==> config.mk <==
export PLATFORM = ihp-sg13g2
export DESIGN_NAME = adder_pipe
export DESIGN_NICKNAME = d
export VERILOG_FILES = /design/src/rtl/adder_pipe.sv
export SDC_FILE = /design/constraint.sdc
export NUM_CORES = 1
export LEC_CHECK = 0
export BUFFER_PORTS_ARGS = -buffer_cell sg13g2_buf_2
export CAP_MARGIN = 30
export CORE_AREA = 18 18 116 119
export DETAILED_ROUTE_END_ITERATION = 6
export DIE_AREA = 0 0 134 137
export GPL_TIMING_DRIVEN = 0
export HOLD_SLACK_MARGIN = 0.05
export PLACE_DENSITY_LB_ADDON = 0.12
export REMOVE_ABC_BUFFERS = 1
export SYNTH_ARGS = -nofsm -noshare
export SYNTH_HDL_FRONTEND = slang
export SYNTH_SLANG_ARGS = --single-unit
==> constraint.sdc <==
create_clock -name clk -period 2.2 [get_ports clk]
set_clock_uncertainty 0.05 [all_clocks]
set_input_delay 0.33 -clock clk [delete_from_list [all_inputs] [get_ports clk]]
set_output_delay 0.33 -clock clk [all_outputs]
set_load 0.01 [all_outputs]
==> src/rtl/adder_pipe.sv <==
// adder_pipe: pipelined add/subtract/accumulate unit with valid/ready handshake
//   clk       in   clock, rising edge
//   reset     in   asynchronous active-low reset
//   in_valid  in   op/A/B valid
//   in_ready  out  transaction accepted this cycle (= pipeline advance)
//   op        in   00 add, 01 subtract, 10 accumulate, 11 clear accumulator
//   A, B      in   WIDTH-bit operands (B unused by op 10/11)
//   out_valid out  sum/ovf hold a result
//   out_ready in   consumer takes the result this cycle
//   sum       out  WIDTH+1-bit result
//   ovf       out  signed overflow (add/sub) or accumulator carry-out
module adder_pipe #(
  parameter int WIDTH   = 8,
  parameter int LATENCY = 2
) (
  input  logic             clk,
  input  logic             reset,
  input  logic             in_valid,
  output logic             in_ready,
  input  logic [1:0]       op,
  input  logic [WIDTH-1:0] A,
  input  logic [WIDTH-1:0] B,
  output logic             out_valid,
  input  logic             out_ready,
  output logic [WIDTH:0]   sum,
  output logic             ovf
);
  logic               adv, acc_en, ovf_d;
  logic [WIDTH:0]     add_d, sub_d, res_d, acc_q, acc_d;
  logic [WIDTH+1:0]   accum_d;
  logic [LATENCY-1:0] vld_q, ovf_q;
  logic [WIDTH:0]     sum_q [LATENCY];
  // the whole pipeline moves in lockstep; bubbles are kept, not squeezed out
  assign adv       = out_ready | ~out_valid;
  assign in_ready  = adv;
  assign acc_en    = in_valid & adv;
  assign out_valid = vld_q[LATENCY-1];
  assign sum       = sum_q[LATENCY-1];
  assign ovf       = ovf_q[LATENCY-1];
  // results are computed at acceptance so the accumulator sees ops in order
  always_comb begin
    add_d   = {1'b0, A} + {1'b0, B};
    sub_d   = {1'b0, A} - {1'b0, B};
    accum_d = {1'b0, acc_q} + {2'b0, A};
    res_d   = op == 2'd0 ? add_d : op == 2'd1 ? sub_d : op == 2'd2 ? accum_d[WIDTH:0] : '0;
    ovf_d   = op == 2'd0 ? (A[WIDTH-1] == B[WIDTH-1]) && (add_d[WIDTH-1] != A[WIDTH-1]) :
              op == 2'd1 ? (A[WIDTH-1] != B[WIDTH-1]) && (sub_d[WIDTH-1] != A[WIDTH-1]) :
              op == 2'd2 ? accum_d[WIDTH+1] : 1'b0;
    acc_d   = !acc_en ? acc_q : op == 2'd2 ? accum_d[WIDTH:0] : op == 2'd3 ? '0 : acc_q;
  end
  always_ff @(posedge clk or negedge reset)
    if (!reset) begin
      acc_q <= '0;
      vld_q <= '0;
      ovf_q <= '0;
      for (int i = 0; i < LATENCY; i++) sum_q[i] <= '0;
    end else begin
      acc_q <= acc_d;
      if (adv) begin
        vld_q[0] <= in_valid;
        sum_q[0] <= res_d;
        ovf_q[0] <= ovf_d;
        for (int i = 1; i < LATENCY; i++) begin
          vld_q[i] <= vld_q[i-1];
          sum_q[i] <= sum_q[i-1];
          ovf_q[i] <= ovf_q[i-1];
        end
      end
    end
endmodule

Word level (Yosys, flattened, before mapping)
Index checks and enable logic that the tools add are counted.

Add/sub/neg operators: 3. Equality and inequality tests: 7. Multiplexer cells: 8. Bitwise gates (word level): 3. Reduce and logical (&&, ||, !) cells: 5.

Operators with widths (number): $mux 9 (5); $add 9x8->10 (1); $add 8x8->9 (1); $sub 8x8->9 (1); $eq 2x2->1 const B (2); $mux 1 (3); $ne 1x1->1 (3); $eq 2x1->1 const B (1); $logic_and 1x1->1 (2); $logic_not 2->1 (1); $reduce_and 2->1 (1); $reduce_bool 2->1 (1); $and 1x1->1 (1); $eq 1x1->1 (1); $not 1->1 (1); $or 1x1->1 (1).

Bits in registers: 31. Input bits: 22. Output and inout port bits: 12.

Logic depth before layout (Yosys ltp)
Gate-level depths: netlist (run 1).

Depth in word-level cells: 5. Depth in mapped cells: 10. Mapped depth without buffers: 9.

Worst setup path before layout (run 1)
OpenSTA, ideal clock, no wires.

Path kind: in2reg. From: input port B[0]. To: register sum_q[17] (netlist name). Setup time: 129 ps. Data arrival time: 1463 ps. Required time: 2021 ps. Setup slack: 558 ps. Stages: 10. Buffers on the path: 1. Cells stage by stage: buf_8 -> nand4_1 -> nand4_1 -> or4_1 -> a221oi_1 -> or2_2 -> or3_1 -> nand3_1 -> a221oi_1 -> a22oi_1.

Word-level cells in the longest chain between the ends: 3.

RTL lines: start: declaration (line 22) `input logic [WIDTH-1:0] B,`; $sub 8x8->9 (line 43) `sub_d = {1'b0, A} - {1'b0, B};`; $mux 9 (line 45) `res_d = op == 2'd0 ? add_d : op == 2'd1 ? sub_d : op == 2'd2 ? accum_d[WIDTH:0] : '0;`; $mux 9 * (line 45); end signal: indexed assignment (line 65) `sum_q[i] <= sum_q[i-1];`; end: declaration (line 32) `logic [WIDTH:0] sum_q [LATENCY];`.

Every way passes the cells marked *; elsewhere a longest branch is shown, timed or not. A chain may end at the register's enable or synchronous reset.

Worst setup path in the final report (run 1)
From: register vld_q[1]. To: register acc_q[4].

Word-level cells in the longest chain between the ends: 4.

RTL lines: start: declaration (line 31) `logic [LATENCY-1:0] vld_q, ovf_q;`; start signal: indexed assignment (line 64) `vld_q[i] <= vld_q[i-1];`; $not 1->1 (line 34) `assign adv = out_ready | ~out_valid;`; $or 1x1->1 (line 34); $and 1x1->1 (line 36) `assign acc_en = in_valid & adv;`; $reduce_and 2->1 (no line); end signal: assignment (line 53) `acc_q <= '0;`; end signal: assignment (line 58) `acc_q <= acc_d;`; end: declaration (line 29) `logic [WIDTH:0] add_d, sub_d, res_d, acc_q, acc_d;`.

Every way passes these cells.

==> results, run 1 <==
- The worst path meets setup with 0.196 ns of slack.
- By startpoint and endpoint, the worst setup path is classified as reg2reg.
- After clock tree synthesis, the flow added hold-fix buffers numbering 0.
- After detailed routing, the number of vias per cell comes to 6.25.
- The synthesized flop and latch total is 31.
- OpenSTA, run right after detailed placement, puts the worst setup slack at 0.0118 ns.
- Measured against its own limit, the worst slew margin works out to 88.8%.
- The maximum root-to-sink buffer count is 2.
- The die boundary height is 137 µm.
- Setup repair after global routing left no endpoint under its margin.
- The total wire length after detailed routing is 8.63 mm.
- The number of ports placed on the die boundary is 34.
- The number of clock buffers inserted by TritonCTS is 9.
- The top flip-flop cell by instance count after synthesis is dfrbpq_1.
- The tap cell count is 0.
- The die span in x is 134 µm.
- The worst reg-to-reg path cell count is 11.
- The post-route setup TNS is 0 ns.
- Setup violations remaining at the end of the flow were counted as 0.
- Across the run, the number of max-cap violations was 0.
- The repair_antennas step left the layout with diodes totalling 0.
- The worst hold path terminates at sum[7].
- For this run, the number of Yosys warnings is 1.
- The part of the power in registers is 57.9%.
- Along the worst path, the maximum fanout reaches 8.
- The global placement routability congestion is 0.465.
- Buffers added to address setup during post-CTS repair amount to 0.
- The number of buffers inserted by port buffering is 33.
- In this run the critical register-to-register path is launched from vld_q[1].
- The post-synthesis cell area is 4620 µm².
- The master cell of the clock root buffer is buf_4.
- The number of levels in the clock H-tree is 3.
- The run finished with clean final reports.
- The residual overflow from global routing is 0.
- The instance area at placement is 4900 µm².
- Gates resized during post-CTS repair numbered 0.
- The sink count of the clock tree is 31.
- The CTS tree is built.
- The max-slew violation total from the final report came to 0.
- The data required time of the worst path is 2.24 ns.
- The maximum achievable frequency is 499 MHz.
- The worst setup path is launched from a flip-flop.
- The insertion delay to the later sink of the worst-skew pair is 0.21 ns.
- Relative to the synthesized area, the layout overhead comes to 8.98%.
- The time the worst path needs with I/O delays and setup is 2.00 ns.
- The final standard cell area without fillers is 5040 µm².
- The number of max-fanout violations in the final report is 0.
- The analysis attributes to cell leakage a power of 304 nW.
- Dividing total power by cell area gives a power density of 331 nW/µm².
- The startpoint identified for the worst hold timing path is sum[7].
- The relative contribution of combinational cells to total power is 25.5%.
- The fraction of layout instances using a drive strength above 1 is 11.9%.
- The largest voltage drop on the vdd net is 5.65 mV.
- The total net switching power is 0.000395 W.
- The internal power is 0.00127 W.
- The HPWL after detailed placement is 6.93 mm.
- The number of distinct library cells after synthesis is 31.
- The number of antenna violations at the first check in global routing was 0.
- Of the total power, the clock network draws 16.6%.
- Of the total power, the share spent switching nets is 23.7%.
- The worst register-to-register path has a setup slack of 0.20 ns.
- The worst hold path passes through 2 cells.
- The first detailed-routing pass took 4 iterations.
- The die covers 18400 µm².
- The worst register-to-register path ends at acc_q[4].
- The post-synthesis instance total is 338.
- The clock transition time at the flip-flop clock pins of the worst setup and hold paths is 0.04 ns.
- The final hold violation count is 0.
- The total via count after detailed routing is 2408.
- The detailed router finished its first iteration with 105 violations.
- Dividing the final minimum period by the clock period gives 91.1%.
- The global-route usage over all layers is 6.61%.
- The pin count of the biggest net entering global routing is 9.
- The path class of the tightest hold or removal check is reg2reg.
- The floorplan step defined a core boundary enclosing 9580 µm².
- The critical path data arrival time is 2.04 ns.
- After detailed routing, the average wire length per cell comes to 22.4 µm.
- The kind of capture point of the worst setup path is a flip-flop.
- The via count of the first global-routing pass is 2433.
- The number of routed nets with antenna violations is 0.
- For the pin with the worst max-slew slack, the measured transition is 0.281 ns.
- Row generation in the floorplan step produced 26 rows.
- The residual DRC count is 0.
- Once the floorplan was initialized, standard cells occupied 48.3% of the core.
- The global-route wire length before repair is 14.2 mm.
- The layout net count is 408.
- The mean area per synthesized cell is 13.7 µm².
- The sequential area share after synthesis is 32.8%.
-- cell families after synthesis --
kind of cell,Yosys count,synth area share [%]
simple gates,140,27.3
buf+inv,46,7.57
compound gates,79,17.6
mux,19,7.45
xor+xnor,23,7.22
flops,31,32.8
-- layer usage --
metal   wire, µm  GRT usage, %  vias up
Metal5         0             0        -
Metal4       267             0        0
Metal3      3900          10.6       46
Metal2      4460          16.4     1082
Metal1         -             -     1280
-- layout make-up --
| type | count | area [µm²] |
|---|---|---|
| Clock buffer | 9 | 131 |
| Clock inverter | 1 | 5.44 |
| Fill cell | 574 | 4540 |
| Inverter | 18 | 98.0 |
| Multi-Input combinational cell | 261 | 2760 |
| Sequential cell | 31 | 1520 |
| Timing Repair Buffer | 65 | 532 |
-- cells in the mapped netlist (all sizes together) (4+ instances only) --
master,number,area [µm²]
nand3,9,81.6
buf,28,252
a21oi,16,156
o21ai,35,318
nor2,27,196
nand2b,20,181
and3,4,50.8
nor2b,11,99.8
a21o,6,76.2
nand4,5,54.4
xnor2,12,174
a221oi,7,102
and2,12,109
nand2,25,181
mux2,19,345
nand3b,4,50.8
nor4,4,54.4
nor3,6,54.4
or3,5,63.5
dfrbpq,31,1520
a22oi,15,163
or2,6,56.2
xor2,11,160
inv,18,98.0
-- critical path: stages, from the launching register on --
cell and delay, ns:
dfrbpq_1 0.18, nor2b_1 0.07, buf_1 0.16, buf_1 0.16, buf_1 0.17, inv_1 0.06, buf_1 0.18, buf_1 0.17
and3_1 0.23, nand2_1 0.22, or3_1 0.19, o21ai_1 0.04
-- power groups by stage --
stage / sequential, W / clock [W] / combinational, W
floorplan: 0.000972 / 0 / 0.000273
global placement: 0.000970 / 0 / 0.000406
detailed placement: 0.000974 / 0 / 0.000429
CTS: 0.000968 / 0.000280 / 0.000429
global route: 0.000979 / 0.000307 / 0.000476
finish: 0.000966 / 0.000277 / 0.000426
-- metrics by stage --
stage | instances | hold slack [ns] | utilization (%) | total power (W)
global route | 385 | 0.243 | 52.6 | 0.00176
CTS | 385 | 0.236 | 52.6 | 0.00168
floorplan | 310 | 0.212 | - | 0.00124
global placement | 343 | 0.220 | 48.8 | 0.00138
detailed placement | 375 | 0.225 | 51.2 | 0.00140
finish | 385 | 0.232 | 52.6 | 0.00167
-- worst max path at each step --
stage	endpoint	start	slack, ns	cells past startpoint
CTS	acc_q[4]	vld_q[1]	0.19	11
floorplan	acc_q[5]	out_ready	0.30	6
global route	acc_q[4]	vld_q[1]	0.01	11
finish	acc_q[4]	vld_q[1]	0.20	11
detailed placement	acc_q[4]	out_ready	0.01	12
global placement	acc_q[5]	out_ready	-0.28	7
-- state kept, by name, summed over array words and instances, names as in the netlist --
| register | cells |
|---|---|
| acc_q | 9 |
| ovf_q | 2 |
| sum_q | 9 |
| vld_q | 2 |
| sum | 9 |
-- cells in the final DEF, fill, tap and decap left out --
master    synthesis  routed
o21ai_1          35      35
xnor2_1          12      12
or4_1             2       2
nand2_1          25      25
nor4_1            3       3
nor3_1            6       6
inv_1            18      19
nand3b_1          4       4
nand3_1           9       9
buf_1            23      32
a21oi_1          14      14
or2_2             1       1
or2_1             5       5
buf_2             1      33
dfrbpq_1         31      31
nor4_2            1       1
mux2_1           19      19
and3_1            4       4
nand4_1           5       5
xor2_1           11      11
a221oi_1          7       7
or3_1             5       5
a21oi_2           2       2
and2_1           12      12
a22oi_1          15      15
nor2_1           27      27
a21o_1            6       6
buf_4             2       9
nand2b_1         20      20
nor2b_1          11      11
Note: power is estimated with default switching activity, not from simulation.
==> run 2: changes to the inputs <==
==> constraint.sdc (replaced) <==
create_clock -name clk -period 2 [get_ports clk]
set_clock_uncertainty 0.05 [all_clocks]
set_input_delay 0.1 -clock clk [delete_from_list [all_inputs] [get_ports clk]]
set_output_delay 0.1 -clock clk [all_outputs]
set_load 0.01 [all_outputs]
==> results, run 2 (synthesis gave the netlist of run 1 again) <==
- The flow ran to the end, and the final reports show no timing, DRC or antenna violations.
- The largest voltage drop on the vdd net came to 6.14 mV (+8.6%).
- The count of routing violations after the opening detailed-route iteration came to 98 (-6.7%).
- The worst setup path is captured at a flip-flop.
- The die boundary height is 137 µm (unchanged).
- The startpoint identified for the worst hold timing path is op[1].
- The insertion delay to the later sink of the worst-skew pair is 0.21 ns (about the same).
- The global placement routability congestion is 0.465 (unchanged).
- The filler-free cell count of the finished design is 388 (+0.78%).
- The max-slew violation total from the final report came to 0 (unchanged).
- The instance area at placement is 4900 µm² (unchanged).
- TritonCTS built the clock tree.
- The clock transition time at the flip-flop clock pins of the worst setup and hold paths is 0.04 ns (about the same).
- The number of ports placed on the die boundary was 34 (unchanged).
- The sink count of the clock tree is 31 (unchanged).
- Leaving out fill and tap cells, the most frequent cell in the layout is o21ai_1.
- Relative to the synthesized area, the layout overhead comes to 9.93%.
- The data required time of the worst path is 2.04 ns (-0.20 ns).
- The number of routed nets with antenna violations came to 0 (unchanged).
- The global-route wire length before repair was 14.2 mm (+0.25%).
- The leakage power is 302 nW (-0.71%).
- The master cell of the clock root buffer is buf_4.
- The final hold violation count is 0 (unchanged).
- The number of inserted filler cells in the final layout is 573 (-0.17%).
- The critical path data arrival time is 1.81 ns (-0.23 ns).
- The ratio of total power to cell area is 361 nW/µm² (+9.1%).
- The global-route usage over all layers is 6.64% (+0.022 points).
- The slew at the pin with the worst max-slew slack is 0.249 ns (-0.0324 ns).
- The pre-CTS worst setup slack was -0.0100 ns (-0.0218 ns).
- The category of the worst setup path launch point is a flip-flop.
- The total of endpoints with negative setup slack in the final report is 0 (unchanged).
- In the layout the commonest cells are 35 x o21ai_1, 33 x buf_1, 33 x buf_2.
- The antenna cell count is 0 (unchanged).
- The fraction of layout instances using a drive strength above 1 is 12.9% (+0.94 points).
- The worst hold-check slack was 0.104 ns (-0.127 ns).
- The die span in x was 134 µm (unchanged).
- The number of buffers inserted by port buffering came to 33 (unchanged).
- The via count of the first global-routing pass is 2437 (+0.16%).
- The max-cap violation count came to 0 (unchanged).
- The via density per instance was 6.18 (-1.1%).
- The least setup slack across all paths after layout is 0.224 ns (+0.0280 ns).
- The total wire length after detailed routing is 8.69 mm (+0.68%).
- The residual DRC count came to 0 (unchanged).
- The post-route core utilization is 53.1% (+0.45 points).
- The number of placed cells counting well taps was 375 (unchanged).
- The number of max-fanout violations in the final report is 0 (unchanged).
- The number of antenna violations at the first check in global routing is 0 (unchanged).
- The total via count after detailed routing is 2399 (-0.37%).
- Setup repair after global routing left no endpoint under its margin.
- In this run the critical register-to-register path is launched from acc_q[0].
- The maximum achievable frequency was 563 MHz (+13%).
- The residual overflow from global routing is 0 (unchanged).
- The number of levels in the clock H-tree is 3 (unchanged).
- The maximum root-to-sink buffer count is 2 (unchanged).
- The placement row count is 26 (unchanged).
- The tap cell count is 0 (unchanged).
- The effective utilization at floorplan came to 48.3% (unchanged).
- The critical setup path kind is reg2reg.
- The die footprint is 18400 µm² (unchanged).
- The number of clock buffers inserted by TritonCTS is 9 (unchanged).
- The final worst-path cycle share was 88.8% (-2.3 points).
- The iteration count of the initial detailed-routing pass is 4 (unchanged).
- The layout net count is 411 (+0.74%).
- The launching element of the worst setup path is acc_q[0].
- The final routed wire length divided by cell count was 22.4 µm (about the same).
- The tightest slew margin relative to the limit is 90.1% (+1.3 points).
- The pin count of the biggest net entering global routing was 9 (unchanged).
- The final standard cell area without fillers is 5080 µm² (+0.86%).
- The highest net fanout along the worst path was 5 (-3).
- The HPWL after detailed placement is 6.93 mm (unchanged).
- The standard cell core area is 9580 µm² (unchanged).
- The path class of the tightest hold or removal check is in2reg.
- The time the worst path needs with I/O delays and setup is 1.78 ns (-0.228 ns).
## run 2: critical path: stages, from the launching register on
cell	delay, ns
dfrbpq_1	0.23
a22oi_1	0.10
or3_1	0.18
and3_1	0.11
o21ai_1	0.20
a221oi_1	0.19
nor2_1	0.13
mux2_1	0.18
a221oi_1	0.18
a22oi_1	0.09
## run 2: path summary, 6_finish.rpt
path | endpoint | slack [ns] | depth (start not counted)
setup / recovery | sum_q[17] | 0.22 | 9
hold / removal | ovf_q[0] | 0.10 | 4
setup reg to reg | sum_q[17] | 0.22 | 9
hold reg to reg | sum[7] | 0.23 | 2
max in group asynchronous | acc_q[1] | 1.21 | 4
min in group asynchronous | vld_q[0] | 0.14 | 2
## run 2: power by group
group	internal, W	total (W)	switching (W)
Sequential	0.00101	0.00106	0.0000541
Clock	0.000165	0.000303	0.000137
Combinational	0.000229	0.000472	0.000242
Total	0.00140	0.00184	0.000434
## run 2: cell type report
cell class / count / area [µm²] / share of cell area [%]
multi-input cells: 261 / 2760 / 54.3
flip-flops and latches: 31 / 1520 / 29.9
repair buffers: 68 / 570 / 11.2
clock buffers: 9 / 131 / 2.57
inverters: 18 / 99.8 / 1.96
clock inverters: 1 / 5.44 / 0.107
## run 2: per-layer routing
layer | up-vias | GRT usage [%] | routed length [µm]
Metal5 | - | 0 | 0
Metal4 | 0 | 0 | 213
Metal3 | 37 | 10.7 | 3930
Metal2 | 1077 | 16.5 | 4550
Metal1 | 1285 | - | -
## run 2: stage by stage
step / setup TNS, ns / power, W
after floorplan: 0 / 0.00137
after global placement: -2.11 / 0.00151
after detailed placement: -0.0100 / 0.00154
after CTS: 0 / 0.00185
after global routing: 0 / 0.00194
final: 0 / 0.00184
## run 2: repair_timing
| action | CTS | global route |
|---|---|---|
| hold endpoints to repair | 1 | 0 |
| setup endpoints to repair | 2 | 7 |
| hold buffers | 1 | 0 |
| gates resized for setup | 1 | 2 |
| pin swaps | 0 | 1 |
| setup buffers | 0 | 3 |
| gates cloned | 0 | 0 |
==> run 3: changes to the inputs <==
Clock period 2 ns to 1.6 ns, I/O delays scaled along.
==> results, run 3 (synthesis gave the netlist of run 1 again) <==
- The slew at the pin with the worst max-slew slack is 0.254 ns (+0.00550 ns).
- The largest individual stage delay along the critical path comes from the cell dfrbpq_2.
- The number of buffers inserted by port buffering was 33 (unchanged).
- The total of endpoints with negative setup slack in the final report is 1 (+1).
- The most frequent standard cell in the layout excluding fill and tap cells is buf_1.
- The leakage power is 294 nW (-2.5%).
- The final routed wire length divided by cell count is 21.9 µm (-2.0%).
- The via count of the first global-routing pass is 2478 (+1.7%).
- The die boundary height came to 137 µm (unchanged).
- The global-route usage over all layers is 6.88% (+0.24 points).
- The amount of wire on Metal4 after detailed routing came to 204 µm (-4.2%).
- The post-route core utilization is 54.9% (+1.8 points).
- The residual DRC count is 0 (unchanged).
- The layout net count is 432 (+5.1%).
- The critical path goes through a22oi_1, or3_1, and3_1, o21ai_1, a221oi_1, buf_2, buf_1, o21ai_1, o21ai_1, mux2_1, a21o_1.
- The critical setup path kind is reg2reg.
- The final hold violation count is 0 (unchanged).
- The routed length on Metal3 was 3.98 mm (+1.3%).
- The HPWL after detailed placement is 6.93 mm (unchanged).
- The pre-CTS worst setup slack is -0.410 ns (-0.400 ns).
- The worst setup path is launched from a flip-flop.
- The pin count of the biggest net entering global routing came to 9 (unchanged).
- The kind of capture point of the worst setup path is a flip-flop.
- The max-slew violation total from the final report was 0 (unchanged).
- The final worst-path cycle share is 100% (+11 points).
- The sink count of the clock tree was 31 (unchanged).
- The placement row count came to 26 (unchanged).
- The kind of path behind the tightest hold check is in2reg.
- The global placement routability congestion was 0.465 (unchanged).
- The insertion delay to the later sink of the worst-skew pair was 0.21 ns (about the same).
- The routed length on Metal2 came to 4.79 mm (+5.4%).
- The library cells used most frequently in the layout, excluding fill and tap cells, are 49 x buf_1, 38 x buf_2, 35 x o21ai_1.
- The tightest slew margin relative to the limit came to 89.9% (-0.22 points).
- The synthesis-to-layout area growth is 13.7%.
- The maximum achievable frequency is 623 MHz (+11%).
- The largest voltage drop on the vdd net is 5.34 mV (-13%).
- The least setup slack across all paths after layout is -0.00431 ns (-0.229 ns).
- The number of max-fanout violations in the final report is 0 (unchanged).
- The total wire length after detailed routing is 8.98 mm (+3.3%).
- The effective utilization at floorplan is 48.3% (unchanged).
- The number of levels in the clock H-tree came to 3 (unchanged).
- The master cell of the clock root buffer is buf_4.
- In this design, the largest share of critical-path delay is due to compound AO/OA/AOI/OAI gates.
- The die footprint is 18400 µm² (unchanged).
- The final reports fail on setup timing.
- The number of routed nets with antenna violations is 0 (unchanged).
- The die span in x was 134 µm (unchanged).
- The count of routing violations after the opening detailed-route iteration was 107 (+9.2%).
- The flip-flop and latch area came to 1520 µm² (+0.36%).
- The data required time of the worst path came to 1.65 ns (-0.39 ns).
- The total via count after detailed routing came to 2491 (+3.8%).
- The residual overflow from global routing is 0 (unchanged).
- The number of clock buffers inserted by TritonCTS is 9 (unchanged).
- The standard cell core area is 9580 µm² (unchanged).
- The total buffers and inverters traversed by the critical path is 2 (+2).
- The clock transition time at the flip-flop clock pins of the worst setup and hold paths was 0.04 ns (about the same).
- The critical path data arrival time is 1.65 ns (-0.16 ns).
- The number of inserted filler cells in the final layout is 561 (-2.1%).
- The tap cell count was 0 (unchanged).
- The time the worst path needs with I/O delays and setup came to 1.60 ns (-0.171 ns).
- The maximum cell stage delay along the critical path is 0.20 ns (-0.03 ns).
- The via density per instance is 6.09 (-1.5%).
- The number of ports placed on the die boundary is 34 (unchanged).
- The number of placed cells counting well taps was 375 (unchanged).
- Setup repair after global routing could not meet its margin everywhere.
- The ratio of total power to cell area is 445 nW/µm² (+23%).
- The max-cap violation count is 0 (unchanged).
- The maximum root-to-sink buffer count is 2 (unchanged).
- The CTS tree is built.
- The antenna cell count is 0 (unchanged).
- The number of antenna violations at the first check in global routing is 0 (unchanged).
- The combined area of the multi-input logic cells is 2770 µm² (+0.33%).
- The flow ran to the end, but the final reports show violations.
- The most numerous cell on the critical path is o21ai_1.
- The highest net fanout along the worst path is 4 (-1).
- The fraction of layout instances using a drive strength above 1 is 14.9% (+2.0 points).
- The global-route wire length before repair is 14.7 mm (+3.4%).
- The filler-free cell count of the finished design is 409 (+5.4%).
- The iteration count of the initial detailed-routing pass is 4 (unchanged).
run 3: layer usage:
metal / part of all wire [%] / track usage [%]
Metal2: 53 / 17.5
Metal3: 44 / 10.7
Metal4: 2.3 / 0
Metal5: 0 / 0
run 3: worst paths after layout:
| check | from | to | slack, ns | cells after the start |
|---|---|---|---|---|
| max in group asynchronous | reset | sum[0] | 0.81 | 4 |
| max | acc_q[1] | acc_q[8] | -0.004 | 11 |
| max reg2reg | acc_q[1] | acc_q[8] | -0.004 | 11 |
| min reg2reg | sum[7] | sum[7] | 0.23 | 2 |
| min | op[1] | ovf_q[0] | 0.09 | 4 |
| min in group asynchronous | reset | vld_q[0] | 0.12 | 2 |
run 3: cell type report:
class | instances | share of cell area, %
sequential | 31 | 29.0
clock buffer | 9 | 2.48
multi-input combinational | 261 | 52.6
inverter | 18 | 1.90
timing repair buffer | 89 | 13.9
clock inverter | 1 | 0.103
run 3: worst register-to-register path, delay by kind of cell (launching register included):
kind,cells,stage delay [ns]
compound gates,6,0.58
buf+inv,2,0.19
flops,1,0.20
mux,1,0.19
simple gates,2,0.26
run 3: report_power, final:
group | internal, W | switching [W]
clock | 0.000207 | 0.000174
combinational | 0.000313 | 0.000318
sequential | 0.00126 | 0.0000658
run 3: per-stage QoR:
stage	power, W	hold WS (ns)	TNS [ns]	area (µm²)
after floorplan	0.00171	0.127	-1.47	4370
after global routing	0.00248	0.0983	-0.733	5260
after global placement	0.00189	0.220	-9.40	4670
after detailed placement	0.00193	0.225	-3.46	4900
final	0.00234	0.0857	-0.00431	5260
after CTS	0.00233	0.0761	0	5190
run 3: repair_timing:
item,in CTS,in global routing
setup endpoints to repair,17,15
endpoints found under the hold margin,1,0
hold buffers,1,0
setup buffers,17,12
gates resized for setup,8,4
pin swaps,6,13
